===== src/rtl/cluster_tau_pkg.sv =====
// -----------------------------------------------------------------------------
// cluster_tau_pkg
// Shared definitions for the cluster_tau transmit-side driver.
//   TAU_WORDS    : number of upstream words that make up one cluster triple
//   TAU_WIDTH    : default bus width used by the typedefs below
//   tau_triple_t : one triple as launched onto input_0..input_2
//   tau_result_t : one result pair as captured from output_0/output_1
//   tau_next_idx : assembly counter step, 0 -> 1 -> 2 -> 0
// -----------------------------------------------------------------------------
package cluster_tau_pkg;

  localparam int TAU_WORDS = 3;
  localparam int TAU_WIDTH = 32;

  typedef struct packed {
    logic [TAU_WIDTH-1:0] word0;
    logic [TAU_WIDTH-1:0] word1;
    logic [TAU_WIDTH-1:0] word2;
  } tau_triple_t;

  typedef struct packed {
    logic [TAU_WIDTH-1:0] data0;
    logic [TAU_WIDTH-1:0] data1;
  } tau_result_t;

  function automatic logic [1:0] tau_next_idx(input logic [1:0] idx);
    return (idx == 2'(TAU_WORDS - 1)) ? 2'd0 : idx + 2'd1;
  endfunction

endpackage


===== src/rtl/cluster_tau_driver_fifo.sv =====
// -----------------------------------------------------------------------------
// tau_result_fifo
// Synchronous result FIFO, registered head (no fall-through).
//   clk, rst     : clock, asynchronous active-high reset
//   i_push       : write i_push_data at the tail this cycle
//   i_pop        : consume the head this cycle (ignored while empty)
//   o_pop_data   : head entry, forced to zero while empty
//   o_valid      : FIFO holds at least one entry
//   o_count      : number of stored entries, 0..DEPTH
// -----------------------------------------------------------------------------
module tau_result_fifo #(
  parameter int WIDTH = 64,
  parameter int DEPTH = 4
) (
  input  logic                       clk,
  input  logic                       rst,
  input  logic                       i_push,
  input  logic [WIDTH-1:0]           i_push_data,
  input  logic                       i_pop,
  output logic [WIDTH-1:0]           o_pop_data,
  output logic                       o_valid,
  output logic [$clog2(DEPTH):0]     o_count
);

  localparam int PW = $clog2(DEPTH);
  localparam int CW = PW + 1;

  logic [WIDTH-1:0] r_mem [DEPTH];
  logic [PW-1:0]    r_wr_ptr;
  logic [PW-1:0]    r_rd_ptr;
  logic [CW-1:0]    r_count;
  logic             w_pop;

  assign o_valid    = (r_count != '0);
  assign w_pop      = i_pop && o_valid;
  // Gating the head keeps the output at zero after reset without clearing the array.
  assign o_pop_data = o_valid ? r_mem[r_rd_ptr] : '0;
  assign o_count    = r_count;

  // NOTE: storage array has no reset; only pointers/count define what is valid,
  // which keeps the array mappable onto plain RAM/flops without reset fan-out.
  always_ff @(posedge clk) begin
    if (i_push) begin
      r_mem[r_wr_ptr] <= i_push_data;
    end
  end

  // Pointers are exactly PW bits wide, so the increment wraps on its own.
  always_ff @(posedge clk or posedge rst) begin
    if (rst) begin
      r_wr_ptr <= '0;
      r_rd_ptr <= '0;
      r_count  <= '0;
    end else begin
      if (i_push) r_wr_ptr <= r_wr_ptr + PW'(1);
      if (w_pop)  r_rd_ptr <= r_rd_ptr + PW'(1);
      case ({i_push, w_pop})
        2'b10:   r_count <= r_count + CW'(1);
        2'b01:   r_count <= r_count - CW'(1);
        default: r_count <= r_count;
      endcase
    end
  end

  // The driver's credit scheme must make a push into a full FIFO impossible.
  a_no_overflow: assert property (@(posedge clk) disable iff (rst)
    !(i_push && (r_count == CW'(DEPTH)) && !w_pop));

endmodule


===== src/rtl/cluster_tau_driver.sv =====
// -----------------------------------------------------------------------------
// cluster_tau_driver
// Assembles a word-serial upstream stream into triples, launches each triple
// onto the cluster inputs with a one-cycle strobe, captures the cluster result
// LATENCY cycles later and returns it on a valid/ready stream. Credits bound
// launched-plus-buffered results to RES_DEPTH so no result can be dropped.
//   clk, rst                    : clock, asynchronous active-high reset
//   s_data, s_valid, s_ready    : upstream word stream
//   input_0, input_1, input_2   : registered cluster inputs (held between launches)
//   launch                      : one-cycle pulse, first cycle of a new triple
//   output_0, output_1          : cluster results, sampled LATENCY cycles after launch
//   m_data0, m_data1, m_valid,
//   m_ready                     : result pair stream from the result FIFO head
// -----------------------------------------------------------------------------
module cluster_tau_driver
  import cluster_tau_pkg::*;
#(
  parameter int WIDTH     = 32,
  parameter int LATENCY   = 2,
  parameter int RES_DEPTH = 4
) (
  input  logic             clk,
  input  logic             rst,
  input  logic [WIDTH-1:0] s_data,
  input  logic             s_valid,
  output logic             s_ready,
  output logic [WIDTH-1:0] input_0,
  output logic [WIDTH-1:0] input_1,
  output logic [WIDTH-1:0] input_2,
  output logic             launch,
  input  logic [WIDTH-1:0] output_0,
  input  logic [WIDTH-1:0] output_1,
  output logic [WIDTH-1:0] m_data0,
  output logic [WIDTH-1:0] m_data1,
  output logic             m_valid,
  input  logic             m_ready
);

  localparam int CW = $clog2(RES_DEPTH) + 1;
  localparam int IW = $clog2(LATENCY + 1);
  localparam logic [1:0] LAST_IDX = 2'(TAU_WORDS - 1);

  logic [1:0]         r_idx;
  logic [WIDTH-1:0]   r_sh0;
  logic [WIDTH-1:0]   r_sh1;
  logic [WIDTH-1:0]   r_in0;
  logic [WIDTH-1:0]   r_in1;
  logic [WIDTH-1:0]   r_in2;
  logic               r_launch;
  logic [LATENCY-1:0] r_tok;
  logic [IW-1:0]      r_inflight;

  logic               w_last;
  logic               w_s_fire;
  logic               w_launch_next;
  logic               w_capture;
  logic [CW-1:0]      w_count;
  logic [CW-1:0]      w_credit;
  logic [2*WIDTH-1:0] w_head;
  logic               w_m_valid;

  // s_ready depends only on registered state: the assembly index and credit.
  assign w_last        = (r_idx == LAST_IDX);
  assign w_credit      = CW'(RES_DEPTH) - (CW'(r_inflight) + w_count);
  assign s_ready       = !w_last || (w_credit != '0);
  assign w_s_fire      = s_valid && s_ready;
  assign w_launch_next = w_s_fire && w_last;
  assign w_capture     = r_tok[LATENCY-1];

  // NOTE: all clocked state uses non-blocking assignments so every register
  // samples pre-edge values regardless of block ordering.
  always_ff @(posedge clk or posedge rst) begin
    if (rst) begin
      r_idx <= 2'd0;
      r_sh0 <= '0;
      r_sh1 <= '0;
    end else if (w_s_fire) begin
      if (r_idx == 2'd0) r_sh0 <= s_data;
      if (r_idx == 2'd1) r_sh1 <= s_data;
      r_idx <= tau_next_idx(r_idx);
    end
  end

  // Word 2 bypasses the shadow registers and goes straight to input_2.
  always_ff @(posedge clk or posedge rst) begin
    if (rst) begin
      r_launch <= 1'b0;
      r_in0    <= '0;
      r_in1    <= '0;
      r_in2    <= '0;
    end else begin
      r_launch <= w_launch_next;
      if (w_launch_next) begin
        r_in0 <= r_sh0;
        r_in1 <= r_sh1;
        r_in2 <= s_data;
      end
    end
  end

  // Token enters during the launch cycle and reaches the top bit in cycle
  // L+LATENCY, which is when the cluster outputs belong to that triple.
  always_ff @(posedge clk or posedge rst) begin
    if (rst) begin
      r_tok      <= '0;
      r_inflight <= '0;
    end else begin
      r_tok <= (r_tok << 1) | LATENCY'(r_launch);
      case ({r_launch, w_capture})
        2'b10:   r_inflight <= r_inflight + IW'(1);
        2'b01:   r_inflight <= r_inflight - IW'(1);
        default: r_inflight <= r_inflight;
      endcase
    end
  end

  tau_result_fifo #(
    .WIDTH (2 * WIDTH),
    .DEPTH (RES_DEPTH)
  ) u_fifo (
    .clk         (clk),
    .rst         (rst),
    .i_push      (w_capture),
    .i_push_data ({output_0, output_1}),
    .i_pop       (m_ready),
    .o_pop_data  (w_head),
    .o_valid     (w_m_valid),
    .o_count     (w_count)
  );

  assign input_0 = r_in0;
  assign input_1 = r_in1;
  assign input_2 = r_in2;
  assign launch  = r_launch;
  assign m_valid = w_m_valid;
  assign m_data0 = w_head[2*WIDTH-1:WIDTH];
  assign m_data1 = w_head[WIDTH-1:0];

endmodule


===== config.mk =====
export PLATFORM = ihp-sg13g2
export DESIGN_NAME = cluster_tau_driver
export DESIGN_NICKNAME = d
export VERILOG_FILES = /design/src/rtl/cluster_tau_pkg.sv /design/src/rtl/cluster_tau_driver_fifo.sv /design/src/rtl/cluster_tau_driver.sv
export SDC_FILE = /design/constraint.sdc
export NUM_CORES = 1
export LEC_CHECK = 0
export BUFFER_PORTS_ARGS = -buffer_cell sg13g2_buf_1
export CORE_MARGIN = 20
export CORE_UTILIZATION = 35
export CTS_BUF_LIST = sg13g2_buf_8
export CTS_CLUSTER_SIZE = 5
export DETAILED_ROUTE_END_ITERATION = 6
export PLACE_DENSITY = 0.52
export SETUP_SLACK_MARGIN = 0.05
export SLEW_MARGIN = 25
export SYNTH_ARGS = -nofsm -noshare
export SYNTH_HDL_FRONTEND = slang
export SYNTH_SLANG_ARGS = --single-unit

===== constraint.sdc =====
create_clock -name clk -period 5.4 [get_ports clk]
set_input_delay 0.54 -clock clk [delete_from_list [all_inputs] [get_ports clk]]
set_output_delay 0.54 -clock clk [all_outputs]
set_load 0.02 [all_outputs]

**Word level (Yosys, flattened, before mapping)**

Memories as Yosys holds them, arrays and structs flattened.
Index checks and enable logic that the tools add are counted.

- Bits in registers: 174
- Memory bits (writable): 256
- Input port bits: 100
- Output and inout port bits: 163
- Word-level logic and storage cells: 47
- Memories: 1

- Add/sub/neg operators: 9
- Equality and inequality tests: 6
- Muxes and demuxes: 6
- Bitwise operators: 1
- Reductions and logical operators: 12

Memory list:

| memory | depth | bits a word | read ports | clocked after memory_dff | wr ports | line | source |
|---|---|---|---|---|---|---|---|
| u_fifo.r_mem | 4 | 64 | 1 | 0 | 1 | cluster_tau_driver_fifo.sv:28 | `logic [WIDTH-1:0] r_mem [DEPTH];` |

Operator list:

| operator | number |
|---|---|
| 64-bit 2-to-1 mux | 1 |
| 2-bit by 1-bit adder with 2-bit output, second input constant | 4 |
| 2-bit by 1-bit equality test with 1-bit output, second input constant | 3 |
| 2-bit equality test, second input constant | 3 |
| 3-bit one-hot mux with 2 select lines | 1 |
| 3-bit nonzero test | 2 |
| 2-bit one-hot mux with 2 select lines | 1 |
| 2-bit AND reduction | 2 |
| 2-bit nonzero test | 2 |
| 2-bit by 3-bit adder with 3-bit output | 1 |
| 3-bit by 1-bit adder with 3-bit output, second input constant | 1 |
| 1-bit logical AND | 3 |
| 3-bit by 1-bit subtractor with 3-bit output, second input constant | 1 |
| 3-bit subtractor, first input constant | 1 |
| 2-bit logical NOT | 1 |
| 1-bit 2-to-1 mux | 2 |
| 2-bit 2-to-1 mux | 1 |
| 2-bit by 1-bit OR with 2-bit output | 1 |
| 2-bit by 1-bit subtractor with 2-bit output, second input constant | 1 |
| 1-bit logical NOT | 1 |
| 1-bit logical OR | 1 |

**Longest topological paths before layout**

Gate-level depths: netlist of the first run.

- Depth after elaboration: 6
- Depth in mapped cells: 8
- Depth with buffers taken out: 4

**Hierarchy**

Synthesis of the first run repeated with hierarchy kept, for this count alone.

- Cells, all modules: 1109
- Area total of the unflattened synthesis: 34248.6 um^2

Modules (own cells, without submodules):

| module | times used | cells an instance | area an instance (um^2) | seq. area each (um^2) |
|---|---|---|---|---|
| tau_result_fifo | 1 | 733 | 22420.5 | 12884.1 |
| cluster_tau_driver | 1 | 376 | 11828.0 | 8181.1 |

**Worst setup path after synthesis of the first run**

No wires, ideal clock.

- Kind: register to output
- From: register u_fifo.r_rd_ptr[0]
- To: output m_data0[2]
- Data arrival time: 0.921 ns
- Data required time: 4.860 ns
- Path slack: 3.939 ns
- Stages on the path, launching flop included: 6
- Path buffers: 3
- Path through: dfrbpq_1 > buf_1 > buf_4 > buf_4 > mux4_1 > nor2b_1

- Longest elaborated chain between the ends: 2

Ends and longest elaborated chain:

| item | line | source |
|---|---|---|
| from (decl) | cluster_tau_driver_fifo.sv:30 | `logic [PW-1:0] r_rd_ptr;` |
| from (signal assigned) | cluster_tau_driver_fifo.sv:56 | `if (w_pop) r_rd_ptr <= r_rd_ptr + PW'(1);` |
| memory read 4 x 64 bit | n/a |  |
| 64-bit 2-to-1 mux | cluster_tau_driver_fifo.sv:37 | `assign o_pop_data = o_valid ? r_mem[r_rd_ptr] : '0;` |
| to (decl) | cluster_tau_driver.sv:33 | `output logic [WIDTH-1:0] m_data0,` |

Every way passes these cells.

**Final worst setup path of the first run**

- From: register u_fifo.r_rd_ptr[0]
- To: output m_data1[23]

- Longest elaborated chain between the ends: 2

Ends and longest elaborated chain:

| item | line | source |
|---|---|---|
| memory read 4 x 64 bit | n/a |  |
| 64-bit 2-to-1 mux | cluster_tau_driver_fifo.sv:37 |  |
| to (decl) | cluster_tau_driver.sv:34 | `output logic [WIDTH-1:0] m_data1,` |

Every way passes these cells.

==> results.md, run 1 <==
* Status: complete, but fails checks
* Failing checks: fanout limit
* DRT Pass-1 Iters at 4
* WP data arrival at 2.50 ns
* Grt total ovfl at 0
* HP Class: reg -> reg
* Max-fanout violation count at 1
* FILL cells at 5339
* Share of cells above drive strength 1 at 0.0700
* Yosys warnings at 1
* Sequential-to-total area share from yosys stat at 0.634
* Synth area leaders: dfrbpq_1 63%, mux2_1 22%, mux4_1 7.3%, nor2b_1 1.9%, buf_2 0.82%
* Post-DP HPWL at 46.7 mm
* Power Density at 327 nW/um^2
* Max cap viols at 0
* Period Utilization, post-route at 0.562
* Total Nets Final at 1878
* Leakage at 3610 nW
* FF+latch area at 21100 um^2
* Seq pwr share at 0.544
* Total power at 12.9 mW
* Mapped Cells at 1110
* Footprint of the multi-input gates at 11100 um^2
* Kind of capture point of the worst setup path: primary output
* Vias in the first global route at 12.1k
* Metal3 wire len at 29.9 mm
* WL Metal2 at 32.0 mm
* Worst-case reg-to-reg path depth at 8
* First-pass GRT wire length at 92.9 mm
* Yosys cell types at 29
* H-tree levels at 4
* Int Power at 9.95 mW
* Largest net degree at the start of global routing at 17
* Setup Fix Bufs, Post-CTS at 0
* Hold path cells at 0
* Clk buf depth at 3
* RSZ-0062 raised after global routing: no
* ANT cells at 0
* Switching Fraction at 0.231
* Fin util at 0.425
* Kind of critical path: reg -> out
* Die Y at 348 um
* Vias at 10.1k
* Final wirelength at 62.0 mm
* Initial antenna violation count at 0
* Post-CTS sizing at 0
* Mapped cell area at 33200 um^2
* FF+latch count, synth at 430
* Peak supply drop at 4.93 mV
* Tap cells at 0
* Worst-Skew Late Latency at 0.38 ns
* P_sw at 2.99 mW
* Design Area, Final at 39500 um^2
* Die ar. at 121000 um^2
* Clk slew on worst S/H paths at 0.03 ns
* 1st-iter DRT viols at 320
* CTS tree: done
* Measured slew at the worst slew-check pin at 0.608 ns
* Critical Path RT at 4.86 ns
* Final setup fails at 0
* Post-synthesis average cell area at 29.9 um^2
* Fin. Hold Viols at 0
* Row cnt at 80
* Root buffer cell: buf_8
* Initial cell density of the core at 0.357
* Post-synth top area share at 0.634
* Final Skew at 0.00945 ns
* Gr usage total at 0.0677
* Core box area at 93000 um^2
* ANT nets after route at 0
* Port Buffer Count at 262
* Clk sinks at 430
* Avg WL per Cell at 34.7 um
* Crit start category: flip-flop
* Clk pwr share at 0.189
* Setup TNS at 0 ns
* Max frequency at 0.329 GHz
* Gpl congestion at 0.545
* Critical path fanouts, max at 8
* Combinational fraction of design power at 0.268
* Hold buffers post-CTS at 0
* CTS buffer count at 103
* Vias per cell at 5.67
* Pins Over Slew Limit at 0
* Area post-placement at 36900 um^2
* Die X at 348 um
* I/O pin cnt at 263
* Metal4 WL post-DR at 150 um
* DRC at 0
* Relative slew slack at 0.758
* Crit path time final at 3.04 ns
* Post-synth top area cell: dfrbpq_1
* Area grow syn2layout at 19.0%
-- worst paths after layout --
kind                                           startpoint                       endpoint  slack [ns]
max in group asynchronous                             rst  u_fifo.o_count[0]$_DFFE_PP0P_        3.57
min                                    r_tok[0]$_DFF_PP0_             r_tok[1]$_DFF_PP0_        0.19
min reg2reg                            r_tok[0]$_DFF_PP0_             r_tok[1]$_DFF_PP0_        0.19
max                        u_fifo.r_rd_ptr[0]$_DFFE_PP0P_                    m_data1[23]        2.36
max reg2reg                 u_fifo.o_count[1]$_DFFE_PP0P_        input_0[14]$_DFFE_PP0P_        3.38
min in group asynchronous                             rst        input_0[13]$_DFFE_PP0P_        0.47
-- power by group through the flow --
| stage | registers (mW) | clock network [mW] | logic, mW |
|---|---|---|---|
| 3_5_place_dp | 7.08 | 0 | 3.55 |
| 3_3_place_gp | 7.09 | 0 | 3.52 |
| 2_1_floorplan | 7.07 | 0 | 2.53 |
| 6_report | 7.04 | 2.45 | 3.46 |
| 4_1_cts | 7.06 | 2.49 | 3.56 |
| 5_1_grt | 7.17 | 2.62 | 3.79 |
-- cells in the mapped netlist --
cell type	count
dfrbpq_1	430
a22oi_1	1
inv_1	7
nor2b_2	1
xnor2_1	7
and2_1	1
mux4_1	64
nor2_1	5
buf_8	9
buf_16	5
a21oi_1	2
o21ai_1	2
buf_1	25
buf_2	30
a21o_1	1
nand2b_1	2
xor2_1	3
mux2_2	7
nand3_1	6
mux2_1	409
nor3_1	4
and4_2	1
nor2b_1	69
nand3b_1	1
nand4_1	4
tiehi	1
nor2_2	1
nand2_1	6
buf_4	6
-- state kept, by name (all words and copies together), names as in the netlist, 2 cells and up --
| name | cells |
|---|---|
| input_0 | 32 |
| input_1 | 32 |
| input_2 | 32 |
| r_idx | 2 |
| r_inflight | 2 |
| r_sh0 | 32 |
| r_sh1 | 32 |
| r_tok | 2 |
| u_fifo.o_count | 3 |
| u_fifo.r_mem | 256 |
| u_fifo.r_rd_ptr | 2 |
| u_fifo.r_wr_ptr | 2 |
-- layout make-up --
type	count	area share
multi-input combinational	597	0.281
clock buffer	113	0.0674
timing repair buffer	383	0.0704
tie	256	0.0470
inverter	7	0.000964
sequential	430	0.533
-- critical path, cell delays in order (launching register included) --
cell and delay (ns):
dfrbpq_1 0.40, buf_2 0.27, buf_2 0.25, buf_1 0.30
buf_1 0.35, mux4_1 0.34, nor2b_1 0.09, buf_1 0.12
-- routing by layer --
metal   share of wire  GRT usage
Metal3           0.48      0.120
Metal5              0          0
Metal4         0.0024          0
Metal2           0.52      0.154
-- kinds of logic after synthesis --
logic type,Yosys count,synth area share
and+or+nand+nor,101,0.0277
buffers and inverters,82,0.0306
muxes,480,0.301
DFF,430,0.634
AOI/OAI and AO/OA,6,0.00180
xor gates and xnor gates,10,0.00437
other,1,0.000219
-- stage by stage --
step / instances / hold WS (ns) / setup WS [ns]
2_1_floorplan: 1365 / 0.184 / 1.70
3_3_place_gp: 1673 / 0.190 / 2.71
3_5_place_dp: 1673 / 0.187 / 2.64
4_1_cts: 1786 / 0.195 / 2.21
5_1_grt: 1786 / 0.209 / 2.12
6_report: 1786 / 0.195 / 2.36
-- cells in the final DEF, fill, tap and decap left out, types with 5 or more instances in the layout --
master / Yosys / routed
nor2_1: 5 / 5
dfrbpq_1: 430 / 430
nor2b_1: 69 / 69
nand2_1: 6 / 6
nand3_1: 6 / 6
buf_8: 9 / 113
inv_1: 7 / 7
tiehi: 1 / 256
buf_1: 25 / 381
mux2_1: 409 / 409
xnor2_1: 7 / 7
mux4_1: 64 / 64
mux2_2: 7 / 7
(Power assumes the default switching activity.)
==> run 2: changes to the inputs <==
--- a/config.mk
+++ b/config.mk
@@ -5,6 +5,7 @@
 export SDC_FILE = /design/constraint.sdc
 export NUM_CORES = 1
 export LEC_CHECK = 0
+export ABC_AREA = 1
 export BUFFER_PORTS_ARGS = -buffer_cell sg13g2_buf_1
 export CORE_MARGIN = 20
 export CORE_UTILIZATION = 35
==> constraint.sdc (replaced) <==
create_clock -name clk -period 3.1 [get_ports clk]
set_input_delay 0.31 -clock clk [delete_from_list [all_inputs] [get_ports clk]]
set_output_delay 0.31 -clock clk [all_outputs]
set_load 0.02 [all_outputs]
==> run 2 against run 1 <==
The run still ends with fanout limit unresolved. First-iteration DRC count rose by 75%. Synthesized cell count up 93%. Worst setup slack got worse by 1.6 ns. Critical endpoint is now m_data1[14]. Via count increased by 57%. Clock power up 76%. Critical path depth rose by 2. Sequential cell count unchanged. Area after synthesis is 6.4% higher. Sequential share of layout area fell by 3.3 points. Register-to-register slack got worse by 2.2 ns.
==> results.md, run 2 <==
* Status: complete, but fails checks
* Failing checks: fanout limit
* Most used flip-flop cell after synthesis: dfrbpq_1
* Simple-Gate Fraction of Synth Area at 0.197
* Pins Over Slew Limit at 0
* Clk buf depth at 3
* 1st-iter DRT viols at 559
* Measured slew at the worst slew-check pin at 0.586 ns
* CP cell instances: buf_1 > buf_1 > buf_1 > buf_1 > buf_1 > nand2b_1 > nand3_1 > a21oi_1 > buf_1
* Kind of capture point of the worst setup path: primary output
* Max frequency at 0.433 GHz
* Reg2Reg Launch Point: u_fifo.o_count[0]$_DFFE_PP0P_
* Fin. Hold Viols at 0
* Leakage at 3780 nW
* First-pass GRT wire length at 117 mm
* Row cnt at 83
* Post-synth top area share at 0.596
* Largest net degree at the start of global routing at 17
* Mapped cell area at 35300 um^2
* Root buffer cell: buf_8
* Sequential-to-total area share from yosys stat at 0.596
* WP data arrival at 2.00 ns
* Setup Fix Bufs, Post-CTS at 0
* FF+latch count, synth at 430
* Worst hold start: s_data[27]
* Hold EP: input_2[27]$_DFFE_PP0P_
* Most frequent cells after synthesis: 501 x nand2_1, 430 x dfrbpq_1, 386 x o21ai_1
* Die X at 358 um
* Mux contribution to synthesized area at 0.00103
* Hold path cells at 3
* Reg with most FFs: u_fifo.r_mem
* Final setup margin at 0.791 ns
* Area grow syn2layout at 19.3%
* Final setup fails at 0
* Crit path time final at 2.31 ns
* Final Skew at 0.0142 ns
* Largest family of logic cells by synthesized area: simple AND/OR/NAND/NOR gates
* I/O pin cnt at 263
* Initial cell density of the core at 0.355
* Die ar. at 128000 um^2
* CTS buffer count at 103
* Flop-to-flop setup slack at 1.16 ns
* Metal4 WL post-DR at 412 um
* Share of cells above drive strength 1 at 0.0552
* Port Buffer Count at 262
* Setup TNS at 0 ns
* Slowest cell on crit path: buf_1
* Highest-count cells in the layout ignoring fill and taps: 519 x buf_1, 501 x nand2_1, 430 x dfrbpq_1, 386 x o21ai_1, 256 x tiehi
* Vias at 15.9k
* Avg WL per Cell at 26.8 um
* Vias per cell at 5.56
* Initial antenna violation count at 0
* Kind of critical path: reg -> out
* Relative slew slack at 0.766
* WL Metal2 at 35.4 mm
* Total Nets Final at 2956
* Grt total ovfl at 0
* Post-DP HPWL at 59.5 mm
* ANT nets after route at 0
* Max FFs per register at 256
* Hold buffers post-CTS at 0
* Gr usage total at 0.0781
* Yosys warnings at 1
* Compound-Gate Fraction of Synth Area at 0.132
* Worst-Skew Late Latency at 0.38 ns
* CTS tree: done
* Post-synth top area cell: dfrbpq_1
* Synth area leaders: dfrbpq_1 60%, nand2_1 10%, o21ai_1 9.9%, a21oi_1 3.3%, nand2b_1 3.3%
* Max cap viols at 0
* Metal3 wire len at 40.9 mm
* Worst-case reg-to-reg path depth at 15
* Most common cell after layout, fill and taps aside: buf_1
* Critical Path RT at 2.79 ns
* Reg2reg end: input_2[24]$_DFFE_PP0P_
* Mapped Cells at 2137
* Clk sinks at 430
* Core box area at 99500 um^2
* Final wirelength at 76.8 mm
* Crit start category: flip-flop
* Count leader, synth: nand2_1
* Post-CTS sizing at 0
* Most used cell, CP: buf_1
* Clk slew on worst S/H paths at 0.03 ns
* H-tree levels at 4
* Tap cells at 0
* Die Y at 358 um
* Post-synthesis average cell area at 16.5 um^2
* Post-synthesis xor/xnor area fraction at 0.00370
* Max-fanout violation count at 1
* ANT cells at 0
* Place WS at 1.15 ns
* Yosys cell types at 24
* DRC at 0
* Period Utilization, post-route at 0.745
* Vias in the first global route at 17.2k
* Gpl congestion at 0.549
* DRT Pass-1 Iters at 5
* Max incr delay on CP at 0.30 ns
* HP Class: in -> reg
* Power Density at 534 nW/um^2
* Peak supply drop at 9.03 mV
* Critical path fanouts, max at 8
* RSZ-0062 raised after global routing: no
run 2: area by class of cell:
| type | count | area, um^2 |
|---|---|---|
| Timing Repair Buffer | 526 | 3830 |
| Clock buffer | 113 | 2670 |
| Inverter | 173 | 947 |
| Fill cell | 6223 | 57400 |
| Multi-Input combinational cell | 1366 | 11800 |
| Sequential cell | 430 | 21100 |
| Tie cell | 256 | 1860 |
run 2: cell families (layout without fill, tap and decap cells):
kind of cell,count (synthesis),count (layout)
compound gates,514,514
xor+xnor,9,9
buf+inv,340,812
flops,430,430
mux,2,2
other cells,1,256
simple gates,841,841
run 2: worst max-delay path by stage:
stage                     cells past startpoint  slack [ns]                       endpoint                      startpoint
after floorplan                               1        1.08         input_0[0]$_DFFE_PP0P_                             rst
after global placement                        8        1.25  u_fifo.r_mem[0][14]$_DFFE_PP_              r_tok[1]$_DFF_PP0_
after CTS                                     9        0.70                    m_data1[14]  u_fifo.r_rd_ptr[0]$_DFFE_PP0P_
final                                         9        0.79                    m_data1[14]  u_fifo.r_rd_ptr[0]$_DFFE_PP0P_
after detailed placement                      9        1.15                    m_data1[14]  u_fifo.r_rd_ptr[0]$_DFFE_PP0P_
after global routing                          9        0.55                    m_data1[17]  u_fifo.r_rd_ptr[0]$_DFFE_PP0P_
run 2: report_power, final:
| group | switching, mW | internal (mW) | total, mW |
|---|---|---|---|
| registers | 0.936 | 11.1 | 12.0 |
| logic | 3.97 | 2.22 | 6.18 |
| clock network | 1.64 | 2.66 | 4.30 |
run 2: layer usage:
metal	part of all wire	global-route usage	vias to the layer above
Metal1	-	-	8574
Metal2	0.46	0.159	7244
Metal3	0.53	0.152	112
Metal4	0.0054	0.000531	2
Metal5	0.00079	0.000240	-
run 2: metrics by stage:
step / power (mW) / instances / hold WS, ns / utilization / cell area (um^2)
after floorplan: 16.1 / 2392 / 0.184 / - / 37200
after global placement: 18.2 / 2751 / 0.185 / 0.397 / 39500
after detailed placement: 18.3 / 2751 / 0.185 / 0.397 / 39500
after CTS: 22.7 / 2864 / 0.0611 / 0.423 / 42200
after global routing: 23.8 / 2864 / 0.0359 / 0.423 / 42200
final: 22.5 / 2864 / 0.122 / 0.423 / 42200
run 2: critical path: cells and delay by family (launching register included):
family                 cells  cell delay [ns]
AOI/OAI and AO/OA          1             0.08
and+or+nand+nor            2             0.13
buffers and inverters      6             1.24
DFF                        1             0.17
==> run 3: changes to the inputs <==
--- a/config.mk
+++ b/config.mk
@@ -12,7 +12,7 @@
 export CTS_BUF_LIST = sg13g2_buf_8
 export CTS_CLUSTER_SIZE = 5
 export DETAILED_ROUTE_END_ITERATION = 6
-export PLACE_DENSITY = 0.52
+export PLACE_DENSITY = 0.54
 export SETUP_SLACK_MARGIN = 0.05
 export SLEW_MARGIN = 25
 export SYNTH_ARGS = -nofsm -noshare
==> constraint.sdc (replaced) <==
create_clock -name clk -period 2 [get_ports clk]
set_input_delay 0.2 -clock clk [delete_from_list [all_inputs] [get_ports clk]]
set_output_delay 0.2 -clock clk [all_outputs]
set_load 0.02 [all_outputs]
==> run 3 against run 2 <==
Sequential power up 56%. Sequential share of layout area down 1.1 points. Sequential cell count unchanged. Highest routed layer is now Metal4. The run still ends with fanout limit unresolved. Critical path depth unchanged. Wire length down 0.69%. Clock skew up 0.0093 ns. Count of clock-buffer cells in the layout unchanged. Power up 56%. Non-clock buffer count up 63. Critical endpoint is now s_ready. Combinational power up 58%. Final cell count up 2.2%. Worst setup slack worse by 0.53 ns.
==> results.md, run 3 (synthesis results as in run 2) <==
* Status: complete, but fails checks
* Failing checks: fanout limit
* Final setup fails at 0
* Clk sinks at 430
* First-pass GRT wire length at 117 mm
* Die Y at 358 um
* Area grow syn2layout at 22.1%
* Initial cell density of the core at 0.355
* Critical path fanouts, max at 8
* Flop-to-flop setup slack at 0.44 ns
* Max FFs per register at 256
* Metal4 WL post-DR at 573 um
* Power Density at 814 nW/um^2
* Initial antenna violation count at 0
* Max frequency at 0.575 GHz
* Root buffer cell: buf_8
* Critical Path RT at 1.80 ns
* Vias per cell at 5.47
* HP Class: in -> reg
* Kind of capture point of the worst setup path: primary output
* Grt total ovfl at 0
* Relative slew slack at 0.833
* Critical Path Sink: s_ready
* Share of cells above drive strength 1 at 0.0646
* FILL cells at 6123
* WL Metal2 at 34.2 mm
* CTS tree: done
* Highest-count cells in the layout ignoring fill and taps: 521 x buf_1, 501 x nand2_1, 429 x dfrbpq_1, 386 x o21ai_1, 256 x tiehi
* DRC at 0
* Most common cell after layout, fill and taps aside: buf_1
* Footprint of the multi-input gates at 11800 um^2
* Row cnt at 83
* I/O pin cnt at 263
* Avg WL per Cell at 26.0 um
* Max cap viols at 0
* Kind of critical path: reg -> out
* Reg2reg end: input_2[30]$_DFFE_PP0P_
* Critical Path Source: u_fifo.o_count[1]$_DFFE_PP0P_
* Measured slew at the worst slew-check pin at 0.420 ns
* Leakage at 3750 nW
* Final wirelength at 76.2 mm
* Setup TNS at 0 ns
* Die X at 358 um
* FF+latch area at 21100 um^2
* ANT cells at 0
* Fin. Hold Viols at 0
* Vias in the first global route at 17.2k
* Total power at 35.1 mW
* Gpl congestion at 0.575
* Vias at 16.0k
* Clk buf depth at 3
* Post-Layout Cell Count at 2927
* Period Utilization, post-route at 0.869
* DRT Pass-1 Iters at 4
* Port Buffer Count at 262
* Die ar. at 128000 um^2
* 1st-iter DRT viols at 517
* Crit start category: flip-flop
* Final Skew at 0.0235 ns
* Crit path time final at 1.74 ns
* CTS buffer count at 103
* RSZ-0062 raised after global routing: no
* ANT nets after route at 0
* Worst-Skew Late Latency at 0.39 ns
* Gr usage total at 0.0778
* Pins Over Slew Limit at 0
* Clk slew on worst S/H paths at 0.03 ns
* WP data arrival at 1.54 ns
* Reg2Reg Launch Point: u_fifo.o_count[1]$_DFFE_PP0P_
* Core box area at 99500 um^2
* Tap cells at 0
* Total Nets Final at 3019
* Post-DP HPWL at 59.4 mm
* Post-Place Cells at 2778
* Peak supply drop at 9.51 mV
* Hold Slack at 0.0695 ns
* Max-fanout violation count at 1
* Reg with most FFs: u_fifo.r_mem
* Metal3 wire len at 41.4 mm
* Worst-case reg-to-reg path depth at 11
* H-tree levels at 4
* Largest net degree at the start of global routing at 17
-- run 3: changes by cell type in the layout (fill, tap and decap cells not counted) --
cell	delta
dlygate4sd3_1	+34
buf_2	+11
buf_4	+9
buf_8	+7
inv_1	-3
buf_1	+2
inv_2	+2
dfrbpq_1	-1
dfrbpq_2	+1
inv_4	+1
-- run 3: report_power, final --
part | internal [mW] | total [mW] | switching (mW)
registers | 17.2 | 18.7 | 1.47
logic | 3.63 | 9.76 | 6.13
clock network | 4.12 | 6.66 | 2.53
-- run 3: worst min path at each step --
stage	start	endpoint	slack, ns	cells past startpoint
CTS	s_data[8]	input_2[8]$_DFFE_PP0P_	0.002	3
detailed placement	r_tok[0]$_DFF_PP0_	r_tok[1]$_DFF_PP0_	0.19	0
floorplan	r_tok[0]$_DFF_PP0_	r_tok[1]$_DFF_PP0_	0.18	0
global placement	r_tok[0]$_DFF_PP0_	r_tok[1]$_DFF_PP0_	0.19	0
finish	output_1[11]	u_fifo.r_mem[1][11]$_DFFE_PP_	0.07	3
global route	output_1[11]	u_fifo.r_mem[2][11]$_DFFE_PP_	0.0003	3
-- run 3: cell type report --
| type | instances | share of cell area |
|---|---|---|
| Sequential cell | 430 | 0.488 |
| Clock buffer | 113 | 0.0618 |
| Timing Repair Buffer | 589 | 0.111 |
| Inverter | 173 | 0.0222 |
| Multi-Input combinational cell | 1366 | 0.273 |
| Tie cell | 256 | 0.0431 |
-- run 3: critical path, cell delays in order, from the launching register on --
cell,delay [ns]
dfrbpq_1,0.24
nor2_2,0.07
inv_1,0.05
nand2_1,0.05
nand2_1,0.03
nor2b_1,0.11
nand2_2,0.13
buf_1,0.18
buf_1,0.17
buf_1,0.14
-- run 3: timing repair --
action / CTS / global route
pin swaps: 1 / 0
hold endpoints to repair: 29 / 29
hold buffers: 20 / 14
setup endpoints to repair: 41 / 59
gates cloned: 0 / 0
setup buffers: 2 / 0
gates resized for setup: 2 / 8
-- run 3: stage by stage --
step                utilization  cell area [um^2]  setup slack [ns]
floorplan                     -             37200            0.0876
global placement          0.400             39900             0.410
detailed placement        0.400             39900             0.316
CTS                       0.431             42900            0.0507
global route              0.433             43100            0.0654
finish                    0.433             43100             0.262
-- run 3: per-layer routing --
layer | vias up | global-route usage | part of all wire
Metal4 | 0 | 0.0000664 | 0.0075
Metal5 | - | 0 | 0
Metal3 | 122 | 0.155 | 0.54
Metal2 | 7171 | 0.155 | 0.45
Metal1 | 8704 | - | -
